This run uses the ASAP7 PDK with modified .lib files. The gates' delay, capacitance and power values were changed, so the results differ from those of the original ASAP7. The other PDK files (.lef, .gds, wire RC) are unchanged.

**src/rtl/tile_dispatcher_pkg.sv**
```systemverilog
// Shared types and constants for the tile dispatcher: tile kinds, dispatcher
// states, queue entry layout, and the LFSR parameters.
package tetris;

  localparam int unsigned LfsrWidth = 16;
  localparam logic [LfsrWidth-1:0] LfsrMask = 16'hB400;

  typedef enum logic [2:0] {eNon, eI, eO, eT, eS, eZ, eJ, eL} tile_type_e;

  // Draw index 0..6 selects one of the seven real tiles.
  localparam tile_type_e TileLut [7] = '{eI, eO, eT, eS, eZ, eJ, eL};

  typedef enum logic [1:0] {eFILL, eIDLE, eISSUE, eWAIT} dispatch_state_e;

  typedef struct packed {
    tile_type_e tile_type;
    logic [1:0] angle;
  } tile_entry_t;

endpackage

```
**src/rtl/tile_dispatcher_if.sv**
```systemverilog
// Game/executor-facing handshake bundle of the tile dispatcher. Suffixes are
// from the dispatcher's point of view.
interface tile_dispatcher_if;
  import tetris::*;

  logic       spawn_req_i;
  logic       spawn_ready_o;
  logic       v_o;
  logic       done_i;
  tile_type_e tile_type_o;
  logic [1:0] tile_type_angle_o;
  logic       spawned_o;
  tile_type_e preview_type_o;

  modport slave (
    input  spawn_req_i,
    input  done_i,
    output spawn_ready_o,
    output v_o,
    output tile_type_o,
    output tile_type_angle_o,
    output spawned_o,
    output preview_type_o
  );

  modport master (
    output spawn_req_i,
    output done_i,
    input  spawn_ready_o,
    input  v_o,
    input  tile_type_o,
    input  tile_type_angle_o,
    input  spawned_o,
    input  preview_type_o
  );

endinterface

```
**src/rtl/tile_dispatcher_lfsr.sv**
```systemverilog
// Free-running 16-bit Galois LFSR (right shift, feedback mask from tetris),
// the random source for tile draws.
module tile_lfsr
  import tetris::*;
#(
  parameter logic [LfsrWidth-1:0] seed_p = 16'hACE1
) (
  input  logic                 clk_i,
  input  logic                 reset_n_i,
  output logic [LfsrWidth-1:0] lfsr_o
);

  logic [LfsrWidth-1:0] state_q, state_d;

  always_comb begin
    state_d = state_q >> 1;
    if (state_q[0]) state_d = state_d ^ LfsrMask;
  end

  always_ff @(posedge clk_i or negedge reset_n_i) begin
    if (!reset_n_i) state_q <= seed_p;
    else            state_q <= state_d;
  end

  assign lfsr_o = state_q;

endmodule

```
**src/rtl/tile_dispatcher.sv**
```systemverilog
// Tile dispatcher: keeps a preview queue of random tiles topped up from the
// LFSR and hands the head tile to the executor on request.
module tile_dispatcher
  import tetris::*;
#(
  parameter int unsigned queue_depth_p = 4,
  parameter logic [15:0] lfsr_seed_p   = 16'hACE1
) (
  input logic              clk_i,
  input logic              reset_n_i,
  tile_dispatcher_if.slave bus
);

  localparam int unsigned PtrW = (queue_depth_p > 1) ? $clog2(queue_depth_p) : 1;
  localparam int unsigned CntW = PtrW + 1;
  localparam logic [CntW-1:0] FullCnt = CntW'(queue_depth_p);

  // Random draw
  logic [LfsrWidth-1:0] lfsr;
  logic [2:0]           draw_idx;
  logic                 draw_valid;
  tile_entry_t          draw_entry;
  logic                 unused_lfsr;

  tile_lfsr #(
    .seed_p(lfsr_seed_p)
  ) u_lfsr (
    .clk_i    (clk_i),
    .reset_n_i(reset_n_i),
    .lfsr_o   (lfsr)
  );

  assign draw_idx    = lfsr[2:0];
  assign draw_valid  = (draw_idx != 3'd7);
  assign unused_lfsr = ^lfsr[LfsrWidth-1:5];

  always_comb begin
    draw_entry.tile_type = eNon;
    draw_entry.angle     = lfsr[4:3];
    if (draw_valid) draw_entry.tile_type = TileLut[draw_idx];
  end

  // Preview queue
  tile_entry_t     queue_q [queue_depth_p];
  logic [PtrW-1:0] rd_ptr_q, wr_ptr_q;
  logic [CntW-1:0] count_q, count_d;
  logic            q_full, q_empty, push, pop;
  tile_entry_t     head;

  dispatch_state_e state_q, state_d;
  logic            spawn_ready, load, accept, wait_exit;
  logic            wait_first_q, spawned_q;
  tile_entry_t     issue_q;

  assign q_full  = (count_q == FullCnt);
  assign q_empty = (count_q == '0);
  assign push    = draw_valid && !q_full;
  assign pop     = accept && !q_empty;
  assign head    = queue_q[rd_ptr_q];

  always_comb begin
    count_d = count_q;
    case ({push, pop})
      2'b10:   count_d = count_q + CntW'(1);
      2'b01:   count_d = count_q - CntW'(1);
      default: count_d = count_q;
    endcase
  end

  always_ff @(posedge clk_i or negedge reset_n_i) begin
    if (!reset_n_i) begin
      rd_ptr_q <= '0;
      wr_ptr_q <= '0;
      count_q  <= '0;
    end else begin
      count_q <= count_d;
      if (push) wr_ptr_q <= wr_ptr_q + PtrW'(1);
      if (pop)  rd_ptr_q <= rd_ptr_q + PtrW'(1);
    end
  end

  // Storage needs no reset: entries are only read below count_q.
  always_ff @(posedge clk_i) begin
    if (push) queue_q[wr_ptr_q] <= draw_entry;
  end

  // Dispatch FSM
  assign load      = spawn_ready && bus.spawn_req_i;
  assign accept    = (state_q == eISSUE) && bus.done_i;
  // The first eWAIT cycle ignores done_i: it may still reflect the accept.
  assign wait_exit = (state_q == eWAIT) && !wait_first_q && bus.done_i;

  always_ff @(posedge clk_i or negedge reset_n_i) begin
    if (!reset_n_i) state_q <= eFILL;
    else            state_q <= state_d;
  end

  always_comb begin
    state_d = state_q;
    unique case (state_q)
      eFILL:   if (count_d == FullCnt) state_d = eIDLE;
      eIDLE:   if (load)               state_d = eISSUE;
      eISSUE:  if (accept)             state_d = eWAIT;
      eWAIT:   if (wait_exit)          state_d = eIDLE;
      default:                         state_d = eFILL;
    endcase
  end

  always_comb begin
    spawn_ready = (state_q == eIDLE) && !q_empty;
    bus.v_o     = (state_q == eISSUE);
  end

  always_ff @(posedge clk_i or negedge reset_n_i) begin
    if (!reset_n_i) begin
      wait_first_q <= 1'b0;
      spawned_q    <= 1'b0;
      issue_q      <= '{tile_type: eNon, angle: 2'd0};
    end else begin
      wait_first_q <= accept;
      spawned_q    <= wait_exit;
      if (load) issue_q <= head;
    end
  end

  assign bus.spawn_ready_o     = spawn_ready;
  assign bus.spawned_o         = spawned_q;
  assign bus.tile_type_o       = issue_q.tile_type;
  assign bus.tile_type_angle_o = issue_q.angle;
  assign bus.preview_type_o    = q_empty ? eNon : head.tile_type;

endmodule

```
**src/flat_wrapper.sv**
```systemverilog
// flat-port wrapper written by rule: the top's interface ports become plain ports
module tile_dispatcher_flat import tetris::*;
#(
  parameter int unsigned queue_depth_p = 4,
  parameter logic [15:0] lfsr_seed_p   = 16'hACE1
)
  (clk_i, reset_n_i, bus_spawn_req_i, bus_done_i, bus_spawn_ready_o, bus_v_o, bus_tile_type_o, bus_tile_type_angle_o, bus_spawned_o, bus_preview_type_o);
  tile_dispatcher_if bus_i ();
  input logic clk_i;
  input logic reset_n_i;
  input wire logic [$bits(bus_i.spawn_req_i)-1:0] bus_spawn_req_i;
  input wire logic [$bits(bus_i.done_i)-1:0] bus_done_i;
  output wire logic [$bits(bus_i.spawn_ready_o)-1:0] bus_spawn_ready_o;
  output wire logic [$bits(bus_i.v_o)-1:0] bus_v_o;
  output wire logic [$bits(bus_i.tile_type_o)-1:0] bus_tile_type_o;
  output wire logic [$bits(bus_i.tile_type_angle_o)-1:0] bus_tile_type_angle_o;
  output wire logic [$bits(bus_i.spawned_o)-1:0] bus_spawned_o;
  output wire logic [$bits(bus_i.preview_type_o)-1:0] bus_preview_type_o;
  assign bus_i.spawn_req_i = bus_spawn_req_i;
  assign bus_i.done_i = bus_done_i;
  assign bus_spawn_ready_o = bus_i.spawn_ready_o;
  assign bus_v_o = bus_i.v_o;
  assign bus_tile_type_o = bus_i.tile_type_o;
  assign bus_tile_type_angle_o = bus_i.tile_type_angle_o;
  assign bus_spawned_o = bus_i.spawned_o;
  assign bus_preview_type_o = bus_i.preview_type_o;
  tile_dispatcher #(.queue_depth_p(queue_depth_p), .lfsr_seed_p(lfsr_seed_p)) u_core (.clk_i(clk_i), .reset_n_i(reset_n_i), .bus(bus_i));
endmodule
```
**config.mk**
```make
export PLATFORM = asap7
export DESIGN_NAME = tile_dispatcher_flat
export DESIGN_NICKNAME = d
export VERILOG_FILES = /design/src/rtl/tile_dispatcher_pkg.sv /design/src/rtl/tile_dispatcher_if.sv /design/src/rtl/tile_dispatcher_lfsr.sv /design/src/rtl/tile_dispatcher.sv /design/src/flat_wrapper.sv
export SDC_FILE = /design/constraint.sdc
export NUM_CORES = 1
export LEC_CHECK = 0
export BC_NLDM_LIB_FILES = /design/modified/asap7sc7p5t_AO_RVT_FF_nldm_211120.lib /design/modified/asap7sc7p5t_INVBUF_RVT_FF_nldm_220122.lib /design/modified/asap7sc7p5t_OA_RVT_FF_nldm_211120.lib /design/modified/asap7sc7p5t_SIMPLE_RVT_FF_nldm_211120.lib /design/modified/asap7sc7p5t_SEQ_RVT_FF_nldm_220123.lib
export BUFFER_PORTS_ARGS = -buffer_cell BUFx2_ASAP7_75t_R
export CAP_MARGIN = 10
export CELL_PAD_IN_SITES_DETAIL_PLACEMENT = 1
export CELL_PAD_IN_SITES_GLOBAL_PLACEMENT = 1
export CORE_MARGIN = 1
export CORE_UTILIZATION = 50
export CORNER = BC
export DETAILED_ROUTE_END_ITERATION = 6
export GPL_TIMING_DRIVEN = 0
export PLACE_DENSITY_LB_ADDON = 0.1
export SETUP_SLACK_MARGIN = 30.0
export SYNTH_ARGS = -nofsm -noshare
export SYNTH_HDL_FRONTEND = slang
export SYNTH_HIERARCHICAL = 1
export SYNTH_MINIMUM_KEEP_SIZE = 0
export SYNTH_SLANG_ARGS = --single-unit
```
**constraint.sdc**
```tcl
# times in ps, capacitances in fF
create_clock -name clk_i -period 345 [get_ports clk_i]
set_input_delay 17.25 -clock clk_i [delete_from_list [all_inputs] [get_ports clk_i]]
set_output_delay 17.25 -clock clk_i [all_outputs]
set_load 1 [all_outputs]
```
**asap7_excerpts/config.mk**
```make
# Some lines of asap7/config.mk
# The design's config.mk overrides what is set with ?=.
export DONT_USE_CELLS          = *x1p*_ASAP7* *xp*_ASAP7*
export DONT_USE_CELLS          += SDF* ICG*
export MIN_ROUTING_LAYER       ?= M2
export MIN_CLK_ROUTING_LAYER   ?= M4
export MAX_ROUTING_LAYER       ?= M7
```
**asap7_excerpts/tech.lef**
```lef
# Some lines of asap7/lef/asap7_tech_1x_201209.lef
LAYER M2
  TYPE ROUTING ;
  DIRECTION HORIZONTAL ;
  WIDTH 0.018 ;
  PITCH 0.045 0.036 ;
END M2
LAYER M3
  TYPE ROUTING ;
  DIRECTION VERTICAL ;
  PITCH 0.036 ;
  WIDTH 0.018 ;
END M3
LAYER M4
  TYPE ROUTING ;
  DIRECTION HORIZONTAL ;
  PITCH 0.048 ;
  WIDTH 0.024 ;
END M4
LAYER M5
  TYPE ROUTING ;
  DIRECTION VERTICAL ;
  PITCH 0.048 ;
  WIDTH 0.024 ;
END M5
LAYER M6
  TYPE ROUTING ;
  DIRECTION HORIZONTAL ;
  PITCH 0.064 ;
  WIDTH 0.032 ;
END M6
LAYER M7
  TYPE ROUTING ;
  DIRECTION VERTICAL ;
  PITCH 0.064 ;
  WIDTH 0.032 ;
  TYPE ROUTING ;
  DIRECTION VERTICAL ;
END M7
# Some lines of asap7/lef/asap7sc7p5t_28_R_1x_220121a.lef
SITE asap7sc7p5t
  CLASS CORE ;
  SIZE 0.054 BY 0.270 ;
END asap7sc7p5t
```
**asap7_excerpts/setRC.tcl**
```tcl
# Some lines of asap7/setRC.tcl
# Resistance in kohm and capacitance in fF, per um of wire. Final timing uses extracted values instead.
set_layer_rc -layer M2 -resistance 4.62311E-02 -capacitance 1.84542E-01
set_layer_rc -layer M3 -resistance 3.63251E-02 -capacitance 1.53955E-01
set_layer_rc -layer M4 -resistance 2.03083E-02 -capacitance 1.89434E-01
set_layer_rc -layer M5 -resistance 1.93005E-02 -capacitance 1.71593E-01
set_layer_rc -layer M6 -resistance 1.18619E-02 -capacitance 1.76146E-01
set_layer_rc -layer M7 -resistance 1.25311E-02 -capacitance 1.47030E-01
set_wire_rc -signal -resistance 3.23151E-02 -capacitance 1.73323E-01
set_wire_rc -clock -resistance 5.13971E-02 -capacitance 1.44549E-01
```
**asap7_excerpts/modified/cells.lib**
```liberty
/* modified .lib: these are not the original PDK's values */
/* Excerpt of the modified library that the flow read. Cells: for some kinds of gate, the type with
   the most instances after synthesis. It also covers part of the worst setup path after layout.
   Delay tables are given for some arcs of that path, cut to the rows and columns near its slews and
   loads. Where several tables fit an arc's edges, the slowest sets its delay; tables that set no
   delay on this path are left out. Further tables are examples, with their first few index points
   only. Units and nominal conditions, the same in each file, are given once. Other cells,
   attributes and tables are omitted. */
/* /design/modified/asap7sc7p5t_AO_RVT_FF_nldm_211120.lib (modified) */
library (asap7sc7p5t_AO_RVT_FF_nldm_211120) {
  delay_model : table_lookup;
  capacitive_load_unit (1,ff);
  leakage_power_unit : "1pW";
  time_unit : "1ps";
  voltage_unit : "1V";
  nom_voltage : 0.77;
  lu_table_template (delay_template_7x7_x1) {
    variable_1 : input_net_transition;
    variable_2 : total_output_net_capacitance;
  }
  cell (AO21x1_ASAP7_75t_R) {
    area : 0.08748;
    leakage_power () {
      value : 98.4181;
    }
    pin (Y) {
      direction : output;
      function : "(A1 * A2) + (B)";
    }
    pin (A1) {
      direction : input;
      capacitance : 0.657208;
      rise_capacitance : 0.657208;
      fall_capacitance : 0.648293;
    }
    pin (A2) {
      direction : input;
      capacitance : 0.672223;
      rise_capacitance : 0.672223;
      fall_capacitance : 0.672041;
    }
    pin (B) {
      direction : input;
      capacitance : 0.672531;
      rise_capacitance : 0.664427;
      fall_capacitance : 0.672531;
    }
  }
  cell (AO32x1_ASAP7_75t_R) {
    area : 0.11664;
    pin (Y) {
      direction : output;
      function : "(A1 * A2 * A3) + (B1 * B2)";
      timing () {
        related_pin : "B1";
        timing_sense : positive_unate;
        timing_type : combinational;
        when : "(A1 * A2 * !A3 * B2)";
        cell_fall (delay_template_7x7_x1) {
          index_1 ("10, 20");
          index_2 ("0.72, 1.44");
          values ( \
            "23.0399, 25.65", \
            "26.3185, 28.9255" \
          );
        }
      }
    }
    pin (A1) {
      direction : input;
      capacitance : 0.589289;
      rise_capacitance : 0.584095;
      fall_capacitance : 0.589289;
    }
    pin (A2) {
      direction : input;
      capacitance : 0.497921;
      rise_capacitance : 0.497921;
      fall_capacitance : 0.494371;
    }
    pin (A3) {
      direction : input;
      capacitance : 0.548495;
      rise_capacitance : 0.548495;
      fall_capacitance : 0.544662;
    }
    pin (B1) {
      direction : input;
      capacitance : 0.515064;
      rise_capacitance : 0.514269;
      fall_capacitance : 0.515064;
    }
    pin (B2) {
      direction : input;
      capacitance : 0.469674;
      rise_capacitance : 0.469674;
      fall_capacitance : 0.464232;
    }
  }
}
/* /design/modified/asap7sc7p5t_INVBUF_RVT_FF_nldm_220122.lib (modified) */
library (asap7sc7p5t_INVBUF_RVT_FF_nldm_211120) {
  lu_table_template (delay_template_7x7_x1) {
    variable_1 : input_net_transition;
    variable_2 : total_output_net_capacitance;
  }
  cell (BUFx2_ASAP7_75t_R) {
    area : 0.0729;
    leakage_power () {
      value : 107.853;
    }
    pin (Y) {
      direction : output;
      function : "A";
    }
    pin (A) {
      direction : input;
      capacitance : 0.536649;
      rise_capacitance : 0.536649;
      fall_capacitance : 0.536337;
    }
  }
  cell (BUFx6f_ASAP7_75t_R) {
    area : 0.1458;
    pin (Y) {
      direction : output;
      function : "A";
      timing () {
        related_pin : "A";
        timing_sense : positive_unate;
        timing_type : combinational;
        cell_fall (delay_template_7x7_x1) {
          index_1 ("5, 10, 20");
          index_2 ("2.88, 5.76, 11.52");
          values ( \
            "10.7291, 12.2296, 14.751", \
            "12.2959, 13.7854, 16.3254", \
            "15.1254, 16.6379, 19.1314" \
          );
        }
      }
    }
    pin (A) {
      direction : input;
      capacitance : 1.23984;
      rise_capacitance : 1.23984;
      fall_capacitance : 1.23655;
    }
  }
  cell (INVx1_ASAP7_75t_R) {
    area : 0.04374;
    leakage_power () {
      value : 41.0964;
    }
    pin (Y) {
      direction : output;
      function : "!A";
      timing () {
        related_pin : "A";
        timing_sense : negative_unate;
        timing_type : combinational;
        cell_fall (delay_template_7x7_x1) {
          index_1 ("20, 40, 80");
          index_2 ("0.72, 1.44, 2.88");
          values ( \
            "8.63202, 11.7858, 16.6563", \
            "10.8472, 15.0994, 21.6854", \
            "13.4631, 19.169, 27.8644" \
          );
        }
      }
    }
    pin (A) {
      direction : input;
      capacitance : 0.881994;
      rise_capacitance : 0.881945;
      fall_capacitance : 0.881994;
    }
  }
}
/* /design/modified/asap7sc7p5t_OA_RVT_FF_nldm_211120.lib (modified) */
library (asap7sc7p5t_OA_RVT_FF_nldm_211120) {
  lu_table_template (delay_template_7x7_x1) {
    variable_1 : input_net_transition;
    variable_2 : total_output_net_capacitance;
  }
  power_lut_template (power_template_7x7_x1) {
    variable_1 : input_transition_time;
    variable_2 : total_output_net_capacitance;
  }
  cell (OA21x2_ASAP7_75t_R) {
    area : 0.10206;
    leakage_power () {
      value : 125.497;
    }
    pin (Y) {
      direction : output;
      function : "(A1 * B) + (A2 * B)";
      timing () {
        related_pin : "B";
        timing_sense : positive_unate;
        timing_type : combinational;
        when : "(A1 * !A2)";
        cell_rise (delay_template_7x7_x1) {
          index_1 ("5, 10, 20");
          index_2 ("1.44, 2.88");
          values ( \
            "15.0852, 17.4575", \
            "15.939, 18.3098", \
            "17.6064, 19.9739" \
          );
        }
      }
      internal_power () {
        related_pin : "B";
        when : "(!A1 * A2)";
        rise_power (power_template_7x7_x1) {
          index_1 ("5, 10, 20");
          index_2 ("1.44, 2.88");
          values ( \
            "0.258687, 0.270658", \
            "0.251658, 0.262835", \
            "0.245991, 0.253989" \
          );
        }
      }
    }
    pin (A1) {
      direction : input;
      capacitance : 0.810048;
      rise_capacitance : 0.799257;
      fall_capacitance : 0.810048;
    }
    pin (A2) {
      direction : input;
      capacitance : 0.849522;
      rise_capacitance : 0.849522;
      fall_capacitance : 0.849432;
    }
    pin (B) {
      direction : input;
      capacitance : 0.833581;
      rise_capacitance : 0.833581;
      fall_capacitance : 0.82432;
    }
  }
}
/* /design/modified/asap7sc7p5t_SIMPLE_RVT_FF_nldm_211120.lib (modified) */
library (asap7sc7p5t_SIMPLE_RVT_FF_nldm_250407) {
  lu_table_template (delay_template_7x7) {
    variable_1 : input_net_transition;
    variable_2 : total_output_net_capacitance;
  }
  power_lut_template (power_template_7x7) {
    variable_1 : input_transition_time;
    variable_2 : total_output_net_capacitance;
  }
  cell (AND2x2_ASAP7_75t_R) {
    area : 0.08748;
    cell_leakage_power : 116.979;
    leakage_power () {
      value : 116.979;
    }
    pin (Y) {
      direction : output;
      function : "(A * B)";
      timing () {
        related_pin : "A";
        timing_sense : positive_unate;
        timing_type : combinational;
        cell_fall (delay_template_7x7) {
          index_1 ("10, 20");
          index_2 ("2.88, 5.76, 11.52");
          values ( \
            "17.6213, 21.2307, 27.7991", \
            "20.7487, 24.362, 30.9433" \
          );
        }
      }
    }
    pin (A) {
      direction : input;
      capacitance : 0.62208;
      rise_capacitance : 0.62208;
      fall_capacitance : 0.60966;
    }
    pin (B) {
      direction : input;
      capacitance : 0.634712;
      rise_capacitance : 0.633753;
      fall_capacitance : 0.634712;
    }
  }
  cell (NAND2x1_ASAP7_75t_R) {
    area : 0.08748;
    cell_leakage_power : 92.739;
    leakage_power () {
      value : 92.739;
    }
    pin (Y) {
      direction : output;
      function : "(!A) + (!B)";
      timing () {
        related_pin : "B";
        timing_sense : negative_unate;
        timing_type : combinational;
        cell_rise (delay_template_7x7) {
          index_1 ("5, 10, 20");
          index_2 ("0.72, 1.44");
          values ( \
            "6.72798, 8.97706", \
            "8.42818, 10.7097", \
            "10.8499, 13.8672" \
          );
        }
      }
      internal_power () {
        related_pin : "B";
        rise_power (power_template_7x7) {
          index_1 ("5, 10, 20");
          index_2 ("0.72, 1.44");
          values ( \
            "0.362589, 0.396427", \
            "0.330702, 0.36006", \
            "0.31943, 0.336993" \
          );
        }
      }
    }
    pin (A) {
      direction : input;
      capacitance : 1.00345;
      rise_capacitance : 1.00345;
      fall_capacitance : 0.972138;
    }
    pin (B) {
      direction : input;
      capacitance : 1.00491;
      rise_capacitance : 1.00341;
      fall_capacitance : 1.00491;
    }
  }
  cell (NOR2x1_ASAP7_75t_R) {
    area : 0.08748;
    cell_leakage_power : 61.9284;
    leakage_power () {
      value : 61.9284;
    }
    pin (Y) {
      direction : output;
      function : "(!A * !B)";
      timing () {
        related_pin : "A";
        timing_sense : negative_unate;
        timing_type : combinational;
        cell_rise (delay_template_7x7) {
          index_1 ("5, 10, 20");
          index_2 ("0.72, 1.44, 2.88");
          values ( \
            "5.28561, 6.75721, 9.63547", \
            "6.23502, 7.75359, 10.6463", \
            "7.45817, 9.26872, 12.4829" \
          );
        }
      }
    }
    pin (A) {
      direction : input;
      capacitance : 1.02407;
      rise_capacitance : 0.989585;
      fall_capacitance : 1.02407;
    }
    pin (B) {
      direction : input;
      capacitance : 1.03794;
      rise_capacitance : 1.03794;
      fall_capacitance : 1.0361;
    }
  }
  cell (OR3x1_ASAP7_75t_R) {
    area : 0.08748;
    cell_leakage_power : 144.885;
    leakage_power () {
      value : 144.885;
    }
    pin (Y) {
      direction : output;
      function : "(A) + (B) + (C)";
      timing () {
        related_pin : "C";
        timing_sense : positive_unate;
        timing_type : combinational;
        cell_fall (delay_template_7x7) {
          index_1 ("10, 20, 40");
          index_2 ("0.72, 1.44");
          values ( \
            "15.887, 17.8629", \
            "17.1981, 19.1649", \
            "19.1625, 21.1942" \
          );
        }
      }
    }
    pin (A) {
      direction : input;
      capacitance : 0.849804;
      rise_capacitance : 0.849804;
      fall_capacitance : 0.848207;
    }
    pin (B) {
      direction : input;
      capacitance : 0.797143;
      rise_capacitance : 0.781898;
      fall_capacitance : 0.797143;
    }
    pin (C) {
      direction : input;
      capacitance : 0.840148;
      rise_capacitance : 0.823112;
      fall_capacitance : 0.840148;
    }
  }
  cell (TIEHIx1_ASAP7_75t_R) {
    area : 0.04374;
    cell_leakage_power : 1.03782;
    leakage_power () {
      value : 1.03782;
    }
    pin (H) {
      direction : output;
      function : "1";
    }
  }
  cell (XNOR2x2_ASAP7_75t_R) {
    area : 0.16038;
    cell_leakage_power : 194.5;
    leakage_power () {
      value : 194.5;
    }
    pin (Y) {
      direction : output;
      function : "(A * B) + (!A * !B)";
      timing () {
        related_pin : "A";
        timing_sense : non_unate;
        timing_type : combinational;
        cell_rise (delay_template_7x7) {
          index_1 ("5, 10");
          index_2 ("1.44, 2.88, 5.76");
          values ( \
            "17.0029, 18.8622, 22.2003", \
            "17.9504, 19.8141, 23.1488" \
          );
        }
      }
    }
    pin (A) {
      direction : input;
      capacitance : 1.36362;
      rise_capacitance : 1.35555;
      fall_capacitance : 1.36362;
    }
    pin (B) {
      direction : input;
      capacitance : 1.27807;
      rise_capacitance : 1.27807;
      fall_capacitance : 1.15695;
    }
  }
}
/* /design/modified/asap7sc7p5t_SEQ_RVT_FF_nldm_220123.lib (modified) */
library (asap7sc7p5t_SEQ_RVT_FF_nldm_220123) {
  lu_table_template (delay_template_7x7) {
    variable_1 : input_net_transition;
    variable_2 : total_output_net_capacitance;
  }
  power_lut_template (passive_power_template_7x1) {
    variable_1 : input_transition_time;
  }
  cell (DFFASRHQNx1_ASAP7_75t_R) {
    area : 0.37908;
    leakage_power () {
      value : 198.298;
    }
    pin (QN) {
      direction : output;
      function : "IQN";
      timing () {
        related_pin : "CLK";
        timing_sense : non_unate;
        timing_type : rising_edge;
        cell_rise (delay_template_7x7) {
          index_1 ("20, 40, 80");
          index_2 ("5.76, 11.52");
          values ( \
            "56.6069, 72.1111", \
            "60.2988, 75.7967", \
            "65.131, 80.6372" \
          );
        }
      }
    }
    pin (CLK) {
      direction : input;
      capacitance : 0.659129;
      rise_capacitance : 0.659129;
      fall_capacitance : 0.658875;
      internal_power () {
        when : "(!D * !RESETN * !SETN * !QN)";
        rise_power (passive_power_template_7x1) {
          index_1 ("5, 10");
          values ( \
            "0.56196, 0.553829" \
          );
        }
      }
    }
    pin (D) {
      direction : input;
      capacitance : 0.816692;
      rise_capacitance : 0.816692;
      fall_capacitance : 0.812869;
    }
    pin (RESETN) {
      direction : input;
      capacitance : 1.05181;
      rise_capacitance : 1.05181;
      fall_capacitance : 1.0484;
    }
    pin (SETN) {
      direction : input;
      capacitance : 1.52544;
      rise_capacitance : 1.52236;
      fall_capacitance : 1.52544;
    }
    ff (IQN,IQNN) {
      clear : "!SETN";
      clocked_on : "CLK";
      next_state : "!D";
      preset : "!RESETN";
    }
  }
}
```
Results with the modified .lib:
# The excerpt's cells in the synthesized netlist

Cells by type:

| library cell     | number | area (um^2) |
|---|---|---|
| INVx1            | 41     | 1.793 |
| DFFASRHQNx1      | 32     | 12.131 |
| NAND2x1          | 24     | 2.100 |
| OA21x2           | 22     | 2.245 |
| BUFx2            | 17     | 1.239 |
| AO21x1           | 15     | 1.312 |
| AND2x2           | 11     | 0.962 |
| XNOR2x2          | 6      | 0.962 |
| OR3x1            | 6      | 0.525 |
| BUFx6f           | 5      | 0.729 |
| NOR2x1           | 3      | 0.262 |
| TIEHIx1          | 2      | 0.087 |
| AO32x1           | 1      | 0.117 |
| other types (18) | 58     | 10.512 |
| all cells        | 243    | 34.977 |

# Slew, load and delay along the final worst setup path

With extracted wires. A load is pins plus wire; the timer also models wire resistance, so a delay can differ from the table's value at that load.

Kind: reg-to-reg
Launch clock arrival: 42.6 ps

Arc by arc:

| library cell | pins      | edge in and out | input wire delay (ps) | input transition (ps) | output load (fF) | arc delay (ps) |
|---|---|---|---|---|---|---|
| DFFASRHQNx1  | CLK -> QN | rise -> rise    | 0.0                   | 40.2                  | 8.03             | 65.7 |
| INVx1        | A -> Y    | rise -> fall    | 0.7                   | 55.8                  | 1.88             | 18.9 |
| BUFx2        | A -> Y    | fall -> fall    | 0.1                   | 25.0                  | 4.57             | 21.6 |
| AND2x2       | A -> Y    | fall -> fall    | 0.5                   | 14.7                  | 3.04             | 19.2 |
| AO32x1       | B1 -> Y   | fall -> fall    | 0.2                   | 10.7                  | 1.38             | 25.6 |
| BUFx6f       | A -> Y    | fall -> fall    | 0.1                   | 12.6                  | 8.25             | 15.2 |
| OR3x1        | C -> Y    | fall -> fall    | 1.1                   | 10.9                  | 1.32             | 17.6 |
| BUFx6f       | A -> Y    | fall -> fall    | 0.1                   | 9.4                   | 10.77            | 14.8 |
| NAND2x1      | B -> Y    | fall -> rise    | 1.9                   | 14.1                  | 1.08             | 10.7 |
| OA21x2       | B -> Y    | rise -> rise    | 0.1                   | 15.5                  | 1.01             | 16.1 |

Data arrival time: 272.9 ps
Data required time: 378.9 ps
Slack: 106.0 ps

Results with the modified .lib:
==> results.json <==
{
  "finClkSkew_ps": 5.18,
  "placedInstanceArea_sq_um": 38.3,
  "grt_pass1_vias": 1975,
  "max_freq_mhz": 4180,
  "worst_ep_required_time_ps": 379,
  "hold-worst-slack_ps": -1.58,
  "cts_resized": 0,
  "cts_tree": "built",
  "drv_slew": 0,
  "rsz0062_at_grt": "no",
  "viasPerCell": 5.66,
  "row_count": 30,
  "syn_to_final_growth_pct": 14.3,
  "root_buffer": "BUFx2",
  "nets": 290,
  "maxCapViolations": 0,
  "diodes": 0,
  "drc": 0,
  "cp-start-kind": "flip-flop",
  "critPathCaptureType": "flip-flop",
  "clk_pin_slew_ps": 40,
  "hold_viol": 1,
  "fp.dieH_um": 10.3,
  "setup_viol": 0,
  "clkLatencyLatePin_ps": 43,
  "fin_area_sq_um": 39.1,
  "overflow": 0,
  "synthCells": 232,
  "drive_gt1_share_pct": 34.8,
  "clk_path_buf_depth": 2,
  "vias": 1964,
  "min_path_type": "input port to asynchronous set/reset pin",
  "tightest_slew_ps": 135,
  "cp_max_fo": 10,
  "ir_drop_mv": 6.26,
  "crit_arrival_ps": 273,
  "post-place-ws_ps": 112,
  "status": "complete, but fails checks",
  "wire_per_inst_um": 1.54,
  "final.min_clock_period_ps": 239,
  "die_area_sq_um": 106,
  "power_density_nw_per_um2": 32700,
  "ant_nets": 0,
  "synth_area_per_cell_sq_um": 0.148,
  "violations": "hold timing",
  "worstSetupPathType": "flip-flop to flip-flop",
  "fin_crit_sh_pct": 69.3,
  "grt_pass1_wl_um": 910,
  "dieWidth_um": 10.3,
  "syn-cell-area_sq_um": 34.3,
  "dr.pass1.iters": 3,
  "initial_core_util_pct": 51.5,
  "grt.total_usage_pct": 6.59,
  "cts_setup_buffers": 0,
  "grt_max_degree": 33,
  "p_leak_uw": 0.0248,
  "dpl.hpwl_um": 406,
  "setup_ws_ps": 106,
  "setup_tns_ps": 0,
  "clock_sinks": 52,
  "postCtsHoldBufs": 3,
  "wl_um": 535,
  "detail_route.iter0.violations": 51,
  "relSlewSlack_pct": 57.8,
  "gp_congestion": 0.520,
  "num_io_pins": 15,
  "design.core.area_sq_um": 66.5,
  "htree_levels": 2,
  "cts_buffers": 5,
  "numPortBuffers": 14,
  "fill_cells": 487,
  "final_core_util_pct": 58.9,
  "ys_warn_count": 34
}
## report_power, final
group / leakage, uW / internal (uW) / switching, uW
Combinational: 0.0176 / 351 / 264
Sequential: 0.00675 / 502 / 39.4
Clock: 0.000455 / 29.7 / 92.6
Total: 0.0248 / 883 / 396
## area by class of cell
type | count | area, sq um | area share, %
Multi-Input combinational cell | 123 | 12.9 | 32.9
Sequential cell | 52 | 18.0 | 45.9
Clock buffer | 5 | 0.365 | 0.931
Tie cell | 32 | 1.40 | 3.58
Inverter | 39 | 1.76 | 4.51
Buffer | 16 | 1.56 | 3.99
Clock inverter | 3 | 0.219 | 0.559
Timing Repair Buffer | 17 | 1.24 | 3.17
Tap cell | 60 | 1.75 | 4.47
## critical path: stages (launching register included)
cell and delay (ps):
DFFASRHQNx1 66, INVx1 19, BUFx2 22, AND2x2 19
AO32x1 26, BUFx6f 15, OR3x1 18, BUFx6f 15
NAND2x1 11, OA21x2 16
## placed cells by master (no fill, tap or decap), drive strengths merged, types with 3 or more instances in the layout
cell type	count
AND2	11
DFFASRHQN	32
NOR2	3
DFFHQN	20
TIEHI	32
AO21	15
BUF	38
NAND2	25
OA21	22
OA211	9
AND3	4
AND4	5
INV	42
XOR2	4
XNOR2	6
OR3	9
## flip-flops by register name, summed over array words and instances, names as in the netlist, 2 cells and up
register	count
u_core/count_q	3
u_core/queue_q	20
u_core/bus.tile_type_angle_o	2
u_core/u_lfsr/lfsr_o	16
u_core/rd_ptr_q	2
u_core/wr_ptr_q	2
u_core/bus.tile_type_o	3
u_core/state_q	2
## per-stage QoR
step | total power [uW] | std cells
5_1_grt | 1320 | 347
2_1_floorplan | 1100 | 262
3_5_place_dp | 1170 | 336
4_1_cts | 1290 | 347
6_report | 1280 | 347
3_3_place_gp | 1170 | 336
## metal layers
metal  global-route usage (%)  routed length [um]
M7                          0                   0
M6                          0                   0
M5                       2.18                  11
M4                       1.31                  19
M3                       13.6                 275
M2                       15.0                 229
## worst paths after layout
check                      depth (start not counted)                    start                        to  slack [ps]
min reg2reg                                        1  u_core/u_lfsr/lfsr_o[7]   u_core/u_lfsr/lfsr_o[6]          29
min in group clk_i                                 3          bus_spawn_req_i         u_core/state_q[1]           1
min                                                2                reset_n_i  u_core/u_lfsr/lfsr_o[12]          -2
max in group asynchronous                          2                reset_n_i   u_core/u_lfsr/lfsr_o[7]         285
max reg2reg                                        9  u_core/u_lfsr/lfsr_o[0]      u_core/queue_q[1][2]         106
max                                                9  u_core/u_lfsr/lfsr_o[0]      u_core/queue_q[1][2]         106
No activity file was read; power rests on OpenSTA's default activity.
